This design was run with a modified .lib file in place of the original IHP SG13G2 PDK's. Gate delays, capacitances and power were changed (see the excerpt below), so these are not the results of the original IHP SG13G2. The PDK's .lef, .gds and wire RC files are unchanged.

[src/rtl/mem_seq_ctrl.sv]
// LC3 memory-access sequencer: walks mem_state / M_Control through the
// read, indirect-read and write phases of LD/LDR/LDI/ST/STR/STI.
module mem_seq_ctrl #(
    parameter int unsigned ACC_CYCLES = 1
) (
    input  logic        clock,
    input  logic        reset,
    input  logic        start,
    input  logic [3:0]  opcode,
    input  logic [15:0] memout,
    output logic [1:0]  mem_state,
    output logic        M_Control,
    output logic        busy,
    output logic        done,
    output logic        err,
    output logic [15:0] ld_data
);

    typedef enum logic [2:0] {
        S_IDLE,
        S_IND,
        S_RD,
        S_WR,
        S_FIN
    } state_t;

    localparam logic [1:0] MS_RD   = 2'd0;
    localparam logic [1:0] MS_IND  = 2'd1;
    localparam logic [1:0] MS_WR   = 2'd2;
    localparam logic [1:0] MS_IDLE = 2'd3;

    localparam logic [3:0] CNT_LOAD = 4'(ACC_CYCLES - 1);

    state_t      state_q;
    logic [3:0]  cnt_q;
    logic        is_load_q;
    logic [1:0]  ms_q;
    logic        mc_q;
    logic        busy_q;
    logic        done_q;
    logic        err_q;
    logic [15:0] ld_q;

    logic dec_ok;
    logic dec_load;
    logic dec_ind;

    always_comb begin
        dec_ok   = 1'b1;
        dec_load = 1'b0;
        dec_ind  = 1'b0;
        case (opcode)
            4'b0010, 4'b0110: dec_load = 1'b1;
            4'b1010: begin
                dec_load = 1'b1;
                dec_ind  = 1'b1;
            end
            4'b0011, 4'b0111: dec_ok = 1'b1;
            4'b1011: dec_ind = 1'b1;
            default: dec_ok = 1'b0;
        endcase
    end

    always_ff @(posedge clock or negedge reset) begin
        if (!reset) begin
            state_q   <= S_IDLE;
            cnt_q     <= 4'd0;
            is_load_q <= 1'b0;
            ms_q      <= MS_IDLE;
            mc_q      <= 1'b0;
            busy_q    <= 1'b0;
            done_q    <= 1'b0;
            err_q     <= 1'b0;
            ld_q      <= 16'h0000;
        end else begin
            done_q <= 1'b0;
            err_q  <= 1'b0;
            case (state_q)
                S_IDLE: begin
                    if (start && dec_ok) begin
                        is_load_q <= dec_load;
                        cnt_q     <= CNT_LOAD;
                        busy_q    <= 1'b1;
                        mc_q      <= 1'b0;
                        if (dec_ind) begin
                            state_q <= S_IND;
                            ms_q    <= MS_IND;
                        end else if (dec_load) begin
                            state_q <= S_RD;
                            ms_q    <= MS_RD;
                        end else begin
                            state_q <= S_WR;
                            ms_q    <= MS_WR;
                        end
                    end else if (start) begin
                        err_q <= 1'b1;
                    end
                end
                S_IND: begin
                    if (cnt_q == 4'd0) begin
                        // The pointer fetched here addresses the next phase.
                        cnt_q <= CNT_LOAD;
                        mc_q  <= 1'b1;
                        if (is_load_q) begin
                            state_q <= S_RD;
                            ms_q    <= MS_RD;
                        end else begin
                            state_q <= S_WR;
                            ms_q    <= MS_WR;
                        end
                    end else begin
                        cnt_q <= cnt_q - 4'd1;
                    end
                end
                S_RD: begin
                    if (cnt_q == 4'd0) begin
                        ld_q    <= memout;
                        state_q <= S_FIN;
                        ms_q    <= MS_IDLE;
                        mc_q    <= 1'b0;
                        done_q  <= 1'b1;
                    end else begin
                        cnt_q <= cnt_q - 4'd1;
                    end
                end
                S_WR: begin
                    if (cnt_q == 4'd0) begin
                        state_q <= S_FIN;
                        ms_q    <= MS_IDLE;
                        mc_q    <= 1'b0;
                        done_q  <= 1'b1;
                    end else begin
                        cnt_q <= cnt_q - 4'd1;
                    end
                end
                S_FIN: begin
                    state_q <= S_IDLE;
                    busy_q  <= 1'b0;
                end
                default: begin
                    state_q <= S_IDLE;
                    ms_q    <= MS_IDLE;
                    mc_q    <= 1'b0;
                    busy_q  <= 1'b0;
                end
            endcase
        end
    end

    assign mem_state = ms_q;
    assign M_Control = mc_q;
    assign busy      = busy_q;
    assign done      = done_q;
    assign err       = err_q;
    assign ld_data   = ld_q;

endmodule

[config.mk]
export PLATFORM = ihp-sg13g2
export DESIGN_NAME = mem_seq_ctrl
export DESIGN_NICKNAME = d
export VERILOG_FILES = /design/src/rtl/mem_seq_ctrl.sv
export SDC_FILE = /design/constraint.sdc
export NUM_CORES = 1
export LEC_CHECK = 0
export ABC_AREA = 1
export BUFFER_PORTS_ARGS = -buffer_cell sg13g2_buf_4
export CORE_AREA = 30 30 109 112
export CTS_CLUSTER_DIAMETER = 30
export DETAILED_ROUTE_END_ITERATION = 16
export DIE_AREA = 0 0 139 142
export GPL_TIMING_DRIVEN = 0
export LIB_FILES = /design/modified/sg13g2_stdcell_typ_1p20V_25C.lib
export PLACE_DENSITY = 0.82
export SYNTH_ARGS = -nofsm -noshare
export SYNTH_HDL_FRONTEND = slang
export SYNTH_SLANG_ARGS = --single-unit
export TNS_END_PERCENT = 20
[constraint.sdc]
create_clock -name clock -period 1.1 [get_ports clock]
set_clock_uncertainty 0.2 [all_clocks]
set_input_delay 0.33 -clock clock [delete_from_list [all_inputs] [get_ports clock]]
set_output_delay 0.33 -clock clock [all_outputs]
set_load 0.05 [all_outputs]
[ihp-sg13g2_excerpts/config.mk]
# Some lines of ihp-sg13g2/config.mk
# A value set with ?= is a default, which the design's own settings replace.
export DONT_USE_CELLS += \
sg13g2_lgcp_1 \
sg13g2_sighold \
sg13g2_slgcp_1 \
sg13g2_dfrbp_2
export CORE_MARGIN ?= 17.5
export PLACE_DENSITY ?= 0.65
export MIN_ROUTING_LAYER    ?= Metal2
export MAX_ROUTING_LAYER    ?= Metal5
[ihp-sg13g2_excerpts/tech.lef]
# Some lines of ihp-sg13g2/lef/sg13g2_tech.lef
LAYER Metal1
  TYPE ROUTING ;
  DIRECTION HORIZONTAL ;
  PITCH 0.42 ;
  WIDTH 0.16 ;
END Metal1
LAYER Metal2
  TYPE ROUTING ;
  DIRECTION VERTICAL ;
  PITCH 0.48 ;
  WIDTH 0.20 ;
END Metal2
LAYER Metal3
  TYPE ROUTING ;
  DIRECTION HORIZONTAL ;
  PITCH 0.42 ;
  WIDTH 0.20 ;
END Metal3
LAYER Metal4
  TYPE ROUTING ;
  DIRECTION VERTICAL ;
  PITCH 0.48 ;
  WIDTH 0.20 ;
END Metal4
LAYER Metal5
  TYPE ROUTING ;
  DIRECTION HORIZONTAL ;
  PITCH 0.42 ;
  WIDTH 0.20 ;
END Metal5
# Some lines of ihp-sg13g2/lef/sg13g2_stdcell.lef
SITE CoreSite
  CLASS CORE ;
  SIZE 0.48 BY 3.78 ;
END CoreSite
[ihp-sg13g2_excerpts/setRC.tcl]
# Some lines of ihp-sg13g2/setRC.tcl
# Resistance in kohm and capacitance in pF, per um of wire. Final timing uses extracted values instead.
set_layer_rc -layer Metal2 -resistance 2.53519E-03 -capacitance 1.69121E-04
set_layer_rc -layer Metal3 -resistance 1.54329E-03 -capacitance 1.82832E-04
set_layer_rc -layer Metal4 -resistance 6.31424E-04 -capacitance 1.66454E-04
set_layer_rc -layer Metal5 -resistance 6.84051E-04 -capacitance 8.57431E-05
set_wire_rc -signal -resistance 2.07259E-03 -capacitance 1.73072E-04
set_wire_rc -clock -resistance 2.48603E-03 -capacitance 1.44812E-04
[ihp-sg13g2_excerpts/modified/cells.lib]
/* Modified .lib (not the original IHP SG13G2 values) */
/* An excerpt, not the whole library; the values are the modified ones that the flow read. Cells:
   for some kinds of gate, the type with the most instances after synthesis (run 1). It also covers
   part of the worst setup path after synthesis (run 1). Delay tables are given for some arcs of
   that path, cut to the rows and columns near its slews and loads. Further tables are examples,
   with their first few index points only. Other cells, attributes and tables are omitted. */
/* /design/modified/sg13g2_stdcell_typ_1p20V_25C.lib (modified) */
library (sg13g2_stdcell_typ_1p20V_25C) {
  delay_model : table_lookup;
  capacitive_load_unit (1,pf);
  leakage_power_unit : "1pW";
  time_unit : "1ns";
  voltage_unit : "1V";
  nom_voltage : 1.2;
  power_lut_template (POWER_7x7ds1) {
    variable_1 : input_transition_time;
    variable_2 : total_output_net_capacitance;
  }
  lu_table_template (TIMING_DELAY_7x7ds1) {
    variable_1 : input_net_transition;
    variable_2 : total_output_net_capacitance;
  }
  power_lut_template (passive_POWER_7x1ds1) {
    variable_1 : input_transition_time;
  }
  cell (sg13g2_a21oi_2) {
    area : 14.5152;
    cell_leakage_power : 146.525;
    pin (Y) {
      direction : "output";
      function : "!((A1*A2)+B1)";
      max_capacitance : 0.6;
      timing () {
        related_pin : "A1";
        timing_sense : negative_unate;
        timing_type : combinational;
        cell_rise (TIMING_DELAY_7x7ds1) {
          index_1 ("0.0186, 0.0966, 0.174");
          index_2 ("0.001, 0.0468");
          values ( \
            "0.0362858, 0.151742", \
            "0.0572032, 0.179259", \
            "0.0682037, 0.202318" \
          );
        }
      }
      internal_power () {
        related_pin : "B1";
        rise_power (POWER_7x7ds1) {
          index_1 ("0.0186, 0.0966, 0.174");
          index_2 ("0.001, 0.0468, 0.078");
          values ( \
            "0.00297738, 0.00366235, 0.00360652", \
            "0.00296818, 0.00336608, 0.0033306", \
            "0.00328251, 0.00320195, 0.00330068" \
          );
        }
      }
    }
    pin (A1) {
      direction : "input";
      capacitance : 0.00441791;
      rise_capacitance : 0.00437616;
      fall_capacitance : 0.00445965;
    }
    pin (A2) {
      direction : "input";
      capacitance : 0.00462101;
      rise_capacitance : 0.00469023;
      fall_capacitance : 0.00455179;
    }
    pin (B1) {
      direction : "input";
      capacitance : 0.00428648;
      rise_capacitance : 0.00439405;
      fall_capacitance : 0.00417891;
    }
  }
  cell (sg13g2_buf_8) {
    area : 23.5872;
    cell_leakage_power : 277.076;
    pin (X) {
      direction : "output";
      function : "A";
      max_capacitance : 2.4;
      timing () {
        related_pin : "A";
        timing_sense : positive_unate;
        timing_type : combinational;
        cell_rise (TIMING_DELAY_7x7ds1) {
          index_1 ("0.0186, 0.0966");
          index_2 ("0.001, 0.1872, 0.312");
          values ( \
            "0.0357571, 0.082375, 0.11045", \
            "0.0599542, 0.107325, 0.135304" \
          );
        }
      }
    }
    pin (A) {
      direction : "input";
      capacitance : 0.00762354;
      rise_capacitance : 0.00775088;
      fall_capacitance : 0.00749622;
    }
  }
  cell (sg13g2_dfrbpq_1) {
    area : 48.9888;
    cell_leakage_power : 280.784;
    pin (Q) {
      direction : "output";
      function : "IQ";
      max_capacitance : 0.3;
      timing () {
        related_pin : "CLK";
        timing_sense : non_unate;
        timing_type : rising_edge;
        cell_rise (TIMING_DELAY_7x7ds1) {
          index_1 ("0.0186, 0.0966");
          index_2 ("0.001, 0.0234, 0.039");
          values ( \
            "0.101603, 0.144011, 0.172167", \
            "0.126024, 0.168806, 0.197037" \
          );
        }
      }
    }
    pin (CLK) {
      direction : "input";
      capacitance : 0.00207726;
      rise_capacitance : 0.00222701;
      fall_capacitance : 0.00190255;
      internal_power () {
        rise_power (passive_POWER_7x1ds1) {
          index_1 ("0.0186, 0.0966");
          values ( \
            "0.00916884, 0.00884821" \
          );
        }
      }
    }
    pin (D) {
      direction : "input";
      capacitance : 0.00106471;
      rise_capacitance : 0.00105715;
      fall_capacitance : 0.00107229;
    }
    pin (RESET_B) {
      direction : "input";
      capacitance : 0.00381499;
      rise_capacitance : 0.00382244;
      fall_capacitance : 0.00380879;
    }
    ff (IQ,IQN) {
      clear : "RESET_B'";
      clocked_on : "CLK";
      next_state : "D";
    }
  }
  cell (sg13g2_inv_1) {
    area : 5.4432;
    cell_leakage_power : 31.5016;
    pin (Y) {
      direction : "output";
      function : "!(A)";
      max_capacitance : 0.3;
      timing () {
        related_pin : "A";
        timing_sense : negative_unate;
        timing_type : combinational;
        cell_fall (TIMING_DELAY_7x7ds1) {
          index_1 ("0.0186, 0.0966");
          index_2 ("0.001, 0.0234");
          values ( \
            "0.0176966, 0.0642119", \
            "0.0353189, 0.104886" \
          );
        }
      }
    }
    pin (A) {
      direction : "input";
      capacitance : 0.00206456;
      rise_capacitance : 0.00210182;
      fall_capacitance : 0.00202731;
    }
  }
  cell (sg13g2_nand2_1) {
    area : 7.2576;
    cell_leakage_power : 45.4975;
    pin (Y) {
      direction : "output";
      function : "!(A*B)";
      max_capacitance : 0.3;
      timing () {
        related_pin : "A";
        timing_sense : negative_unate;
        timing_type : combinational;
        cell_rise (TIMING_DELAY_7x7ds1) {
          index_1 ("0.0186, 0.0966, 0.174");
          index_2 ("0.001, 0.0234");
          values ( \
            "0.0136308, 0.0521162", \
            "0.0262234, 0.0777078", \
            "0.0325076, 0.0979848" \
          );
        }
      }
      internal_power () {
        related_pin : "B";
        rise_power (POWER_7x7ds1) {
          index_1 ("0.0186, 0.0966");
          index_2 ("0.001, 0.0234");
          values ( \
            "0.00107416, 0.00115541", \
            "0.000990158, 0.00108045" \
          );
        }
      }
    }
    pin (A) {
      direction : "input";
      capacitance : 0.00230874;
      rise_capacitance : 0.00234211;
      fall_capacitance : 0.00227538;
    }
    pin (B) {
      direction : "input";
      capacitance : 0.0023825;
      rise_capacitance : 0.00247682;
      fall_capacitance : 0.00228816;
    }
  }
  cell (sg13g2_nor2_1) {
    area : 7.2576;
    cell_leakage_power : 33.9986;
    pin (Y) {
      direction : "output";
      function : "!(A+B)";
      max_capacitance : 0.3;
      timing () {
        related_pin : "B";
        timing_sense : negative_unate;
        timing_type : combinational;
        cell_rise (TIMING_DELAY_7x7ds1) {
          index_1 ("0.0186, 0.0966");
          index_2 ("0.001, 0.0234");
          values ( \
            "0.0202029, 0.0956939", \
            "0.0332414, 0.115817" \
          );
        }
      }
    }
    pin (A) {
      direction : "input";
      capacitance : 0.00240214;
      rise_capacitance : 0.00237962;
      fall_capacitance : 0.00242465;
    }
    pin (B) {
      direction : "input";
      capacitance : 0.00230606;
      rise_capacitance : 0.00236429;
      fall_capacitance : 0.00224782;
    }
  }
  cell (sg13g2_nor2b_1) {
    area : 9.072;
    pin (Y) {
      direction : "output";
      function : "!(A+!B_N)";
      max_capacitance : 0.3;
      timing () {
        related_pin : "A";
        timing_sense : negative_unate;
        timing_type : combinational;
        cell_fall (TIMING_DELAY_7x7ds1) {
          index_1 ("0.0186, 0.0966");
          index_2 ("0.001, 0.0234, 0.039");
          values ( \
            "0.012463, 0.0420161, 0.0616803", \
            "0.0245551, 0.0682792, 0.0896513" \
          );
        }
      }
    }
    pin (A) {
      direction : "input";
      capacitance : 0.00230955;
      rise_capacitance : 0.00236793;
      fall_capacitance : 0.00225117;
    }
    pin (B_N) {
      direction : "input";
      capacitance : 0.00179008;
      rise_capacitance : 0.00181394;
      fall_capacitance : 0.00176623;
    }
  }
  cell (sg13g2_nor3_1) {
    area : 9.072;
    pin (Y) {
      direction : "output";
      function : "!(A+B+C)";
      max_capacitance : 0.3;
      timing () {
        related_pin : "C";
        timing_sense : negative_unate;
        timing_type : combinational;
        cell_rise (TIMING_DELAY_7x7ds1) {
          index_1 ("0.0186, 0.0966");
          index_2 ("0.001, 0.0234");
          values ( \
            "0.0313329, 0.145865", \
            "0.045559, 0.162632" \
          );
        }
      }
    }
    pin (A) {
      direction : "input";
      capacitance : 0.00237867;
      rise_capacitance : 0.0023464;
      fall_capacitance : 0.00241094;
    }
    pin (B) {
      direction : "input";
      capacitance : 0.00238759;
      rise_capacitance : 0.00237999;
      fall_capacitance : 0.00239519;
    }
    pin (C) {
      direction : "input";
      capacitance : 0.00229002;
      rise_capacitance : 0.00235118;
      fall_capacitance : 0.00222886;
    }
  }
  cell (sg13g2_o21ai_1) {
    area : 9.072;
    cell_leakage_power : 97.5128;
    pin (Y) {
      direction : "output";
      function : "!((A1+A2)*B1)";
      max_capacitance : 0.3;
      timing () {
        related_pin : "A1";
        timing_sense : negative_unate;
        timing_type : combinational;
        cell_rise (TIMING_DELAY_7x7ds1) {
          index_1 ("0.0186, 0.0966, 0.174");
          index_2 ("0.001, 0.0234");
          values ( \
            "0.0568153, 0.190083", \
            "0.0810461, 0.217627", \
            "0.0968014, 0.2412" \
          );
        }
      }
    }
    pin (A1) {
      direction : "input";
      capacitance : 0.00333783;
      rise_capacitance : 0.00342954;
      fall_capacitance : 0.00324613;
    }
    pin (A2) {
      direction : "input";
      capacitance : 0.00330719;
      rise_capacitance : 0.00349226;
      fall_capacitance : 0.00312212;
    }
    pin (B1) {
      direction : "input";
      capacitance : 0.00317753;
      rise_capacitance : 0.00326662;
      fall_capacitance : 0.00308844;
    }
  }
  cell (sg13g2_xor2_1) {
    area : 14.5152;
    cell_leakage_power : 90.5603;
    pin (X) {
      direction : "output";
      function : "(A^B)";
      max_capacitance : 0.3;
      timing () {
        related_pin : "A";
        timing_sense : non_unate;
        timing_type : combinational;
        cell_rise (TIMING_DELAY_7x7ds1) {
          index_1 ("0.0186, 0.0966");
          index_2 ("0.001, 0.0234");
          values ( \
            "0.0540281, 0.175414", \
            "0.0803524, 0.205866" \
          );
        }
      }
    }
    pin (A) {
      direction : "input";
      capacitance : 0.00517074;
      rise_capacitance : 0.00523229;
      fall_capacitance : 0.00510919;
    }
    pin (B) {
      direction : "input";
      capacitance : 0.00462205;
      rise_capacitance : 0.00469509;
      fall_capacitance : 0.00454901;
    }
  }
}
The following results are with the modified .lib, not the original.
# Use of the excerpt's cells after synthesis (run 1)
# synth_cells_by_type
cell_type,n,area_um2
nand2_1,38,275.8
nor2_1,31,225.0
dfrbpq_1,30,1469.7
inv_1,29,157.9
a21oi_2,16,232.2
nor3_1,6,54.4
nor2b_1,3,27.2
o21ai_1,3,27.2
buf_8,2,47.2
xor2_1,1,14.5
types not in the excerpt (8),19,197.8
all cells,178,2728.9

# Cell delays on the worst setup path before layout (run 1)
# OpenSTA, ideal clock, no wires.
# synth_path_start
path_kind,input-to-reg
port_arrival_ns,0.3300
# synth_arcs
cell_type,pins,edge_in_out,in_slew_ns,load_cap_pF,cell_delay_ns
inv_1,A->Y,rise->fall,0.0000,0.0045,0.0199
nor2_1,B->Y,fall->rise,0.0151,0.0047,0.0321
nor2_1,A->Y,rise->fall,0.0323,0.0045,0.0219
nor2_1,B->Y,fall->rise,0.0156,0.0047,0.0322
nor2b_1,A->Y,rise->fall,0.0323,0.0067,0.0228
nor3_1,C->Y,fall->rise,0.0199,0.0094,0.0744
nand2_1,A->Y,rise->fall,0.0882,0.0023,0.0341
nand2_1,A->Y,fall->rise,0.0235,0.0011,0.0145
# synth_capture
t_arrival_ns,0.5818
required_ns,0.8268
setup_slack_ns,0.2451

The following results are with the modified .lib, not the original.
==> results of run 1 <==
cell usage in the layout, fill, tap and decap left out, drive strengths merged:
cell type    Yosys  final
nand3            3      3
a21oi           17     17
inv             30     32
buf              3     64
dfrbpq          30     30
xor2             1      1
nor2b            3      3
nand2b           4      4
nor2            37     37
dlygate4sd3      0     16
o21ai            3      3
nand2           40     40
nor3             7      7
flip-flops by register name (all words and copies together) (netlist names):
register,flops
err,1
state_q,3
done,1
ld_data,16
cnt_q,4
busy,1
is_load_q,1
mem_state,2
M_Control,1
layout make-up:
| class | instances | area [sq um] |
|---|---|---|
| Buffer | 3 | 61.69 |
| Multi-Input combinational cell | 115 | 1032 |
| Fill cell | 326 | 2420 |
| Sequential cell | 30 | 1470 |
| Clock inverter | 2 | 10.89 |
| Inverter | 30 | 165.1 |
| Clock buffer | 9 | 130.6 |
| Timing Repair Buffer | 68 | 958.0 |
how the worst max path moves through the flow:
stage,start,end,cells past startpoint
finish,state_q[1],ld_data[6],7
detailed placement,opcode[1],cnt_q[0],9
global route,state_q[1],ld_data[1],7
CTS,state_q[1],ld_data[1],7
floorplan,opcode[1],cnt_q[0],8
global placement,opcode[1],cnt_q[1],9
routing by layer:
metal	track usage [%]	share of wire, %	up-vias	wire [um]
Metal3	5.621	37	22	2183
Metal1	-	-	725	-
Metal4	0	2.3	0	132
Metal5	0	0	-	0
Metal2	11.74	60	569	3521
power by group through the flow:
| stage | logic [mW] | clock network [mW] | registers [mW] |
|---|---|---|---|
| 6_report | 2.43 | 0.510 | 1.98 |
| 5_1_grt | 2.63 | 0.567 | 2.02 |
| 4_1_cts | 2.45 | 0.524 | 1.98 |
| 3_5_place_dp | 2.12 | 0 | 2.00 |
| 3_3_place_gp | 2.06 | 0 | 1.99 |
| 2_1_floorplan | 0.793 | 0 | 2.52 |
timing repair:
item | 4_1_cts | 5_1_grt
hold buffers | 16 | 0
endpoints found under the hold margin | 16 | 0
gates resized for setup | 0 | 0
stage by stage:
step,instances,power [mW],cell area (sq um),hold WS [ns]
after global routing,257,5.221,3828,0.005329
final,257,4.921,3828,-0.003160
after floorplan,178,3.309,2729,-0.04214
after detailed placement,230,4.125,3426,-0.03511
after global placement,222,4.043,3368,-0.03419
after CTS,257,4.952,3828,0.0004476
critical path, delay by kind of cell, from the launching register on:
kind,cells,cell delay [ns]
flops,1,0.12
simple gates,3,0.15
buf+inv,3,0.40
compound gates,1,0.08
cells by family after synthesis:
logic type / count (synthesis) / share of synthesized area [%]
AND/OR/NAND/NOR: 94 / 27.46
buffers and inverters: 33 / 8.311
flip-flops: 30 / 53.86
AO/OA/AOI/OAI: 20 / 9.840
XOR/XNOR: 1 / 0.5319
==> results by group, run 1 <==
STA
  • RSZ-0062 raised after global routing: no
  • Hold_ws: -0.003160 ns
  • Final period utilization: a little over nine tenths
  • Post-route setup slack: around 0.056 ns
  • Max-fanout violation count: 0
  • Slew headroom: 94.47%
  • # setup viols final: 0
  • Worst-margin pin slew: 0.1387 ns
  • Final Hold Viols: 3
  • Setup TNS: 0 ns
  • Peak Freq: about 960 MHz
  • Max Slew Vio Count: 0
  • Final critical-path required period: 1.044 ns

GRT
  • Initial antenna violation count: 0
  • First-pass GRT wire length: between 8000 and 9000 um
  • Gr ovfl total: 0
  • Vias in the first global route: 1365
  • Largest net degree at the start of global routing: 9
  • Total Routing Usage GR: 4.144%

Critical path
  • Crit-path cells: dlygate4sd3_1 > nand2_1 > nor2_2 > nand2_2 > buf_8 > buf_1 > a21oi_2
  • Critical Path AT: 0.89 ns
  • WS Path Type: flop to flop
  • Startpoint Class: flop
  • CP endpoint kind: flop
  • CP required: 0.94 ns
  • Critical path peak fanout: 8
  • R2R setup slack: around 0.056 ns
  • Worst R2R End: ld_data[6]
  • Crit path largest cell delay: 0.24 ns
  • R2R cell count: 7
  • Launching point of the worst reg2reg path: state_q[1]
  • Max stage delay cell, worst path: dlygate4sd3_1

Floorplanning
  • Die height: 142 um
  • FP Rows: 21
  • Num ports: 45
  • Taps Inserted: 0
  • Core Area: 0.006249 sq mm
  • Full die area: 0.01974 sq mm
  • Initial Util: 43.67%
  • Die width: 139 um

CTS
  • Post-CTS setup buffer count: 0
  • CTS H-tree lvls: 3
  • CTS tree: built
  • Clock tree sinks: 30
  • Max Root-Sink Buffers: 2
  • Num CTS Buffers: 9
  • Clk Latency, worst-skew pair: 0.12 ns
  • Root buffer cell: buf_4
  • Clock transition at path regs: ~0.020 ns

Status
  • Run status: finished with violations
  • Failing checks: hold timing

Routing
  • Remaining DRCs: 0
  • Vias: 1316
  • First DRT Iteration DRCs: 48
  • Pre-antenna DRT Iters: 4
  • Via density: 5.121
  • WL final: 5837 um
  • Post-route ant nets: 0
  • Routed wire per std cell: 22.71 um

Layout
  • # diodes: 0
  • Final net count: between 200 and 300
  • Fin util: ~60%
  • Layout area overhead: 40.29%
  • Share of cells above drive strength 1: between 30% and 40%

Synth
  • Main flop type after synthesis: dfrbpq_1
  • Area leader, netlist: dfrbpq_1
  • Yosys top cell area share: 53.86%
  • #FFs+latches synth: 30
  • Most frequent cell after synthesis: nand2_1
  • Yosys cell types: 18
  • Synthesized instance count: between 150 and 200
  • Most instantiated cells after synthesis: nand2_1, nor2_1, dfrbpq_1, inv_1, a21oi_2
  • Syn avg cell area: around 15 sq um
  • Sequential area share after synthesis: 53.86%
  • Synth Warn #: 1
  • Syn nets: 201
  • Largest cells by area after synthesis: dfrbpq_1, nand2_1, a21oi_2
  • Mapped Area: 0.002729 sq mm

Placed design
  • GPL Wtd Cong: between 0.4 and 0.5
  • Setup WS pre-CTS: 0.1208 ns
  • Buffers on Ports: 44
  • Post-DP HPWL: 4592 um

Power and ir drop
  • Flop pwr share: 40.3%
  • Comb pwr share: approximately half
  • P_int: 3.142 mW
  • Lkg Pwr: 87.10 nW
  • Psw: 1.779 mW
  • Net Sw Frac: roughly 36%
  • Peak VDD IR: between 9 and 10 mV
  • Clock share of power: 10.4%
  • Power Density: approximately 1300 mW/mm^2

Worst hold path
  • WHS Endpoint: ld_data[1]
  • Hold Path Class: flop to flop
  • Hold path depth: 2
  • Worst Hold Launch: ld_data[1]

Flow run
  • Total of max-cap violations: 0
No activity file was read; power rests on OpenSTA's default activity.
==> run 2, diff against run 1 <==
==> config.mk (replaced) <==
export PLATFORM = ihp-sg13g2
export DESIGN_NAME = mem_seq_ctrl
export DESIGN_NICKNAME = d
export VERILOG_FILES = /design/src/rtl/mem_seq_ctrl.sv
export SDC_FILE = /design/constraint.sdc
export NUM_CORES = 1
export LEC_CHECK = 0
export BUFFER_PORTS_ARGS = -buffer_cell sg13g2_buf_4
export CORE_AREA = 30 30 105 108
export CTS_CLUSTER_DIAMETER = 30
export DETAILED_ROUTE_END_ITERATION = 16
export DIE_AREA = 0 0 135 138
export GPL_TIMING_DRIVEN = 0
export LIB_FILES = /design/modified/sg13g2_stdcell_typ_1p20V_25C.lib
export PLACE_DENSITY = 0.83
export SYNTH_ARGS = -nofsm -noshare
export SYNTH_HDL_FRONTEND = slang
export SYNTH_SLANG_ARGS = --single-unit
export TNS_END_PERCENT = 20
The following results are with the modified .lib, not the original.
==> results by group, run 2 <==
Status
  • Run status: completed

CTS
  • Num CTS Buffers: 9 (unchanged)
  • Clock tree sinks: 30 (unchanged)
  • Max Root-Sink Buffers: 2 (unchanged)
  • Clk Latency, worst-skew pair: 0.12 ns (about the same)
  • Clock transition at path regs: 0.02 ns (about the same)
  • Root buffer cell: buf_4
  • CTS H-tree lvls: 3 (unchanged)
  • CTS tree: built

Critical path
  • Crit-path cells: or4_2 > nor3_2 > nor2b_2 > buf_8 > buf_16 > buf_4 > mux2_1
  • Crit-path leading delay family: simple AND/OR/NAND/NOR gates
  • Crit path largest cell delay: 0.25 ns (about the same)
  • CP required: 0.95 ns (about the same)
  • R2R cell count: 7 (unchanged)
  • Crit. Startpoint: cnt_q[0]
  • Critical path peak fanout: 8 (unchanged)
  • CP endpoint kind: flop
  • Max stage delay cell, worst path: or4_2
  • WS Path Type: flop to flop
  • Critical Path AT: 0.90 ns (about the same)
  • Launching point of the worst reg2reg path: cnt_q[0]
  • Startpoint Class: flop
  • Instance count on the critical path: 7 (unchanged)
  • CP bufs+invs: 3 (unchanged)

Layout
  • Commonest non-fill, non-tap cell in the layout: buf_4
  • Max reg flops: 16 (unchanged)
  • Final net count: 197 (-30%)
  • Fin util: 59.03% (-2.2 points)
  • Fill cells: 275 (-16%)
  • # diodes: 0 (unchanged)
  • Layout area overhead: 36.57%
  • Most frequent cells in the layout: buf_4, dfrbpq_1, mux2_1
  • Share of cells above drive strength 1: 38.51% (+6.6 points)

Worst hold path
  • Hold Path Class: flop to flop
  • Hold path depth: 2 (unchanged)
  • Worst Hold Launch: M_Control

Synth
  • Syn avg cell area: 22.31 sq um (+45%)
  • Mapped Area: 0.002431 sq mm (-11%)
  • Sequential area share after synthesis: 60.45% (+6.6 points)
  • Synthesized instance count: 109 (-39%)
  • Yosys top cell area share: 60.45% (+6.6 points)
  • Largest cells by area after synthesis: dfrbpq_1, mux2_1, mux2_2
  • Syn nets: 132 (-34%)
  • Most instantiated cells after synthesis: dfrbpq_1, mux2_1, a21oi_1, mux2_2, nand2b_1
  • #FFs+latches synth: 30 (unchanged)
  • Most frequent cell after synthesis: dfrbpq_1
  • Yosys cell types: 27 (+9)
  • Main flop type after synthesis: dfrbpq_1
  • Area leader, netlist: dfrbpq_1
  • Synth Warn #: 1 (unchanged)

GRT
  • Largest net degree at the start of global routing: 9 (unchanged)
  • Vias in the first global route: 1077 (-21%)
  • Initial antenna violation count: 0 (unchanged)
  • Total Routing Usage GR: 3.818% (-0.33 points)
  • Gr ovfl total: 0 (unchanged)
  • First-pass GRT wire length: 7732 um (-14%)

Power and ir drop
  • P_int: 2.945 mW (-6.3%)
  • Clock share of power: 11.7% (+1.3 points)
  • Lkg Pwr: 83.32 nW (-4.3%)
  • Net Sw Frac: 32.68% (-3.5 points)
  • Flop pwr share: 43.5% (+3.2 points)
  • Psw: 1.430 mW (-20%)
  • Power Density: 1318 mW/mm^2 (+2.5%)
  • Peak VDD IR: 14.95 mV (+50%)
  • Comb pwr share: 44.8% (-4.5 points)

STA
  • RSZ-0062 raised after global routing: no
  • Worst-margin pin slew: 0.1375 ns (-0.001167 ns)
  • Max Slew Vio Count: 0 (unchanged)
  • Final Hold Viols: 0 (-3)
  • Peak Freq: 946.2 MHz (-1.2%)
  • Max-fanout violation count: 0 (unchanged)
  • # setup viols final: 0 (unchanged)
  • Final period utilization: 96.08% (+1.2 points)
  • Final critical-path required period: 1.057 ns (+0.01276 ns)
  • Slew headroom: 94.52% (about the same)
  • Post-route setup slack: 0.04315 ns (-0.01276 ns)

Routing
  • WL final: 5195 um (-11%)
  • Vias: 1012 (-23%)
  • Post-route ant nets: 0 (unchanged)
  • Via density: 5.816 (+14%)
  • Pre-antenna DRT Iters: 3 (-1)
  • Remaining DRCs: 0 (unchanged)
  • Routed wire per std cell: 29.86 um (+31%)
  • First DRT Iteration DRCs: 53 (+10%)

Placed design
  • Buffers on Ports: 44 (unchanged)
  • Setup WS pre-CTS: -0.03058 ns (-0.1514 ns)
  • Post-DP HPWL: 4180 um (-9.0%)
  • GPL Wtd Cong: 0.5454 (+12%)

Floorplanning
  • Full die area: 0.01863 sq mm (-5.6%)
  • Initial Util: 43.23% (-0.44 points)
  • FP Rows: 20 (-4.8%)
  • Taps Inserted: 0 (unchanged)
  • Die width: 135 um (-2.9%)
  • Die height: 138 um (-2.8%)
  • Num ports: 45 (unchanged)
  • Core Area: 0.005625 sq mm (-10%)

Flow run
  • Total of max-cap violations: 0 (unchanged)
run 2: power groups by stage:
stage          clock network [mW]  registers (mW)  logic [mW]
3_5_place_dp                    0            1.91        1.92
6_report                    0.510            1.90        1.96
4_1_cts                     0.523            1.90        1.99
3_3_place_gp                    0            1.89        1.88
2_1_floorplan                   0            2.44       0.666
5_1_grt                     0.565            1.94        2.09
run 2: worst paths after layout:
kind	endpoint	slack (ns)
max in group asynchronous	ld_data[14]	0.30
setup / recovery	ld_data[11]	0.04
hold reg to reg	M_Control	0.009
hold / removal	M_Control	0.009
min in group asynchronous	ld_data[3]	0.23
setup reg to reg	ld_data[11]	0.04
run 2: metal layers:
| metal | vias to the layer above | wire [um] | GRT usage, % |
|---|---|---|---|
| Metal3 | 8 | 2527 | 6.416 |
| Metal2 | 463 | 2649 | 9.091 |
| Metal4 | 0 | 18 | 0 |
| Metal5 | - | 0 | 0 |
| Metal1 | 541 | - | - |
run 2: cell type report:
class / count / area, sq um / area share (%)
Buffer: 4 / 90.72 / 2.732
Clock buffer: 9 / 130.6 / 3.934
Clock inverter: 2 / 10.89 / 0.3279
Inverter: 5 / 27.22 / 0.8197
Multi-Input combinational cell: 70 / 843.7 / 25.41
Sequential cell: 30 / 1471 / 44.32
Timing Repair Buffer: 54 / 745.7 / 22.46
run 2: worst min-delay path, delay by kind of cell (launching register included):
family / cells / cell delay, ns
compound gates: 1 / 0.05
buf+inv: 1 / 0.03
flops: 1 / 0.11
run 2: cells by family after synthesis:
| logic type | count (synthesis) | share of synthesized area [%] |
|---|---|---|
| buffers and inverters | 9 | 4.851 |
| and+or+nand+nor | 34 | 13.28 |
| muxes | 18 | 13.88 |
| AOI/OAI and AO/OA | 18 | 7.534 |
| DFF | 30 | 60.45 |
run 2: stage by stage:
stage	area [sq um]	hold WS, ns	instances	total power [mW]	TNS, ns
global route	3320	0.02204	174	4.585	0
floorplan	2431	-0.03642	109	3.106	0
CTS	3313	0.008508	174	4.407	0
finish	3320	0.008552	174	4.375	0
global placement	3070	-0.02790	153	3.766	0
detailed placement	3121	-0.02234	160	3.835	-0.2068
run 2: what timing repair did:
| action | in CTS | in global routing |
|---|---|---|
| hold buffers | 3 | 0 |
| gates resized for setup | 1 | 2 |
| setup endpoints to repair | 8 | 8 |
| setup buffers | 0 | 0 |
| cloned | 0 | 0 |
| endpoints found under the hold margin | 3 | 0 |
| pin swaps | 0 | 1 |
==> run 3, diff against run 2 <==
--- a/config.mk
+++ b/config.mk
@@ -12,7 +12,7 @@
 export DIE_AREA = 0 0 135 138
 export GPL_TIMING_DRIVEN = 0
 export LIB_FILES = /design/modified/sg13g2_stdcell_typ_1p20V_25C.lib
-export PLACE_DENSITY = 0.83
+export PLACE_DENSITY = 0.85
 export SYNTH_ARGS = -nofsm -noshare
 export SYNTH_HDL_FRONTEND = slang
 export SYNTH_SLANG_ARGS = --single-unit
==> constraint.sdc (replaced) <==
create_clock -name clock -period 0.9 [get_ports clock]
set_clock_uncertainty 0.2 [all_clocks]
set_input_delay 0.27 -clock clock [delete_from_list [all_inputs] [get_ports clock]]
set_output_delay 0.27 -clock clock [all_outputs]
set_load 0.05 [all_outputs]
The following results are with the modified .lib, not the original.
==> results by group, run 3 (synthesis gave the netlist of run 2 again) <==
Layout
  • Share of cells above drive strength 1: 40.21% (+1.7 points)
  • Fill cells: 257 (-6.5%)
  • Max reg flops: 16 (unchanged)
  • Most frequent cells in the layout: buf_4, dfrbpq_1, buf_1
  • # diodes: 0 (unchanged)
  • Non-Filler Instances: 189 (+8.6%)
  • Commonest non-fill, non-tap cell in the layout: buf_4
  • Final net count: 207 (+5.1%)
  • Layout area overhead: 42.46%

Routing
  • Via density: 5.947 (+2.3%)
  • First DRT Iteration DRCs: 44 (-17%)
  • Post-route ant nets: 0 (unchanged)
  • Remaining DRCs: 0 (unchanged)
  • Routed wire per std cell: 30.54 um (+2.3%)
  • Metal3 Wirelength: 2584 um (+2.3%)
  • Metal4 WL: 279 um (+1500%)
  • Pre-antenna DRT Iters: 4 (+1)
  • Vias: 1124 (+11%)
  • WL final: 5772 um (+11%)
  • Metal2 WL: 2909 um (+9.8%)

Power and ir drop
  • Total power: 5.546 mW (+27%)
  • Psw: 1.826 mW (+28%)
  • Flop pwr share: 42.1% (-1.4 points)
  • Comb pwr share: 44.8% (about the same)
  • Power Density: 1601 mW/mm^2 (+22%)
  • Lkg Pwr: 80.89 nW (-2.9%)
  • Net Sw Frac: 32.93% (+0.25 points)
  • P_int: 3.720 mW (+26%)
  • Clock share of power: 13.1% (+1.4 points)
  • Peak VDD IR: 5.735 mV (-62%)

CTS
  • CTS H-tree lvls: 3 (unchanged)
  • Num CTS Buffers: 9 (unchanged)
  • Max Root-Sink Buffers: 2 (unchanged)
  • Root buffer cell: buf_4
  • CTS tree: built
  • Clock tree sinks: 30 (unchanged)
  • Clk Latency, worst-skew pair: 0.13 ns (about the same)
  • Clock transition at path regs: 0.02 ns (about the same)

Critical path
  • Critical Path AT: 0.80 ns (-0.10 ns)
  • Crit-path cells: or4_2 > nor3_2 > nor2b_2 > buf_16 > buf_16 > mux2_1
  • Crit-path leading delay family: simple AND/OR/NAND/NOR gates
  • CP endpoint kind: flop
  • CP most frequent cell: buf_16
  • Crit path largest cell delay: 0.21 ns (-0.04 ns)
  • Max stage delay cell, worst path: or4_2
  • Critical path peak fanout: 8 (unchanged)
  • CP required: 0.75 ns (-0.20 ns)
  • CP bufs+invs: 2 (-1)
  • WS Path Type: flop to flop
  • Startpoint Class: flop

Floorplanning
  • Die width: 135 um (unchanged)
  • FP Rows: 20 (unchanged)
  • Die height: 138 um (unchanged)
  • Core Area: 0.005625 sq mm (unchanged)
  • Num ports: 45 (unchanged)
  • Full die area: 0.01863 sq mm (unchanged)
  • Initial Util: 43.23% (unchanged)
  • Taps Inserted: 0 (unchanged)

STA
  • # setup viols final: 16 (+16)
  • Max-fanout violation count: 0 (unchanged)
  • Final critical-path required period: 0.9521 ns (-0.1047 ns)
  • Max Slew Vio Count: 0 (unchanged)
  • Post-route setup slack: -0.05211 ns (-0.09526 ns)
  • Final period utilization: 105.8% (+9.7 points)
  • Slew headroom: 94.87% (+0.35 points)
  • Final Hold Viols: 0 (unchanged)
  • RSZ-0062 raised after global routing: yes
  • Peak Freq: 1050 MHz (+11%)
  • Worst-margin pin slew: 0.1287 ns (-0.008818 ns)

Status
  • Run status: finished with violations
  • Failing checks: setup timing

Placed design
  • GPL Wtd Cong: 0.5455 (about the same)
  • Post-DP HPWL: 4368 um (+4.5%)
  • Buffers on Ports: 44 (unchanged)
  • Placed cell count: 160 (unchanged)

GRT
  • Total Routing Usage GR: 4.338% (+0.52 points)
  • Largest net degree at the start of global routing: 9 (unchanged)
  • Gr ovfl total: 0 (unchanged)
  • Initial antenna violation count: 0 (unchanged)
  • First-pass GRT wire length: 8697 um (+12%)
  • Vias in the first global route: 1166 (+8.3%)

Worst hold path
  • Hold Path Class: flop to flop

Flow run
  • Total of max-cap violations: 0 (unchanged)
## run 3: cell types whose count changed in the layout (fill, tap and decap cells not counted), moves of 2 or more
cell / change
buf_1: +14
buf_2: +3
dfrbpq_1: -3
dfrbpq_2: +3
dlygate4sd3_1: -2
## run 3: timing repair
action | in CTS | in global routing
hold buffers | 1 | 0
setup buffers | 15 | 2
hold endpoints to repair | 1 | 0
pin swaps | 2 | 3
setup endpoints to repair | 17 | 22
gates cloned | 0 | 0
resized for setup | 8 | 5
## run 3: final cells by class
type	instances	area, sq um	area share [%]
clock buffer	14	166.9	4.819
inverter	5	27.22	0.7858
multi-input combinational	70	863.7	24.93
buffer	3	67.13	1.938
sequential	30	1477	42.64
timing repair buffer	65	851.0	24.57
clock inverter	2	10.89	0.3143
## run 3: worst paths after layout
path                       startpoint         end  slack (ns)  depth (start not counted)
setup reg to reg             cnt_q[0]  ld_data[9]       -0.05                          6
hold reg to reg             M_Control   M_Control       0.003                          2
min in group asynchronous       reset         err        0.17                          2
max in group asynchronous       reset  ld_data[9]        0.16                          3
hold / removal              M_Control   M_Control       0.003                          2
setup / recovery             cnt_q[0]  ld_data[9]       -0.05                          6
## run 3: worst reg2reg max path, stage by stage (launching register included)
cell and delay [ns]:
dfrbpq_2 0.11, or4_2 0.21, nor3_2 0.04, nor2b_2 0.09
buf_16 0.05, buf_16 0.04, mux2_1 0.12
## run 3: per-stage QoR
stage                     hold slack [ns]  utilization [%]  TNS (ns)  area, sq um  worst slack, ns
after CTS                       0.0009630            62.00    -1.115         3487         -0.07602
final                            0.003185            61.58   -0.7361         3464         -0.05211
after global placement           -0.02414            54.61   -0.7334         3072         -0.07625
after floorplan                  -0.03587                -   -0.1784         2433         -0.01784
after global routing              0.01834            61.58    -1.118         3464         -0.07493
after detailed placement         -0.02018            55.52    -1.995         3123          -0.1977
## run 3: metal layers
metal / part of all wire (%) / GRT usage, %
Metal2: 50 / 10.62
Metal3: 45 / 6.763
Metal4: 4.8 / 0.3589
Metal5: 0 / 0
## run 3: power groups by stage
stage / Combinational, mW / Clock [mW] / Sequential, mW
final: 2.49 / 0.726 / 2.33
after CTS: 2.55 / 0.724 / 2.33
after floorplan: 0.814 / 0 / 2.98
after detailed placement: 2.35 / 0 / 2.34
after global routing: 2.65 / 0.794 / 2.38
after global placement: 2.29 / 0 / 2.31
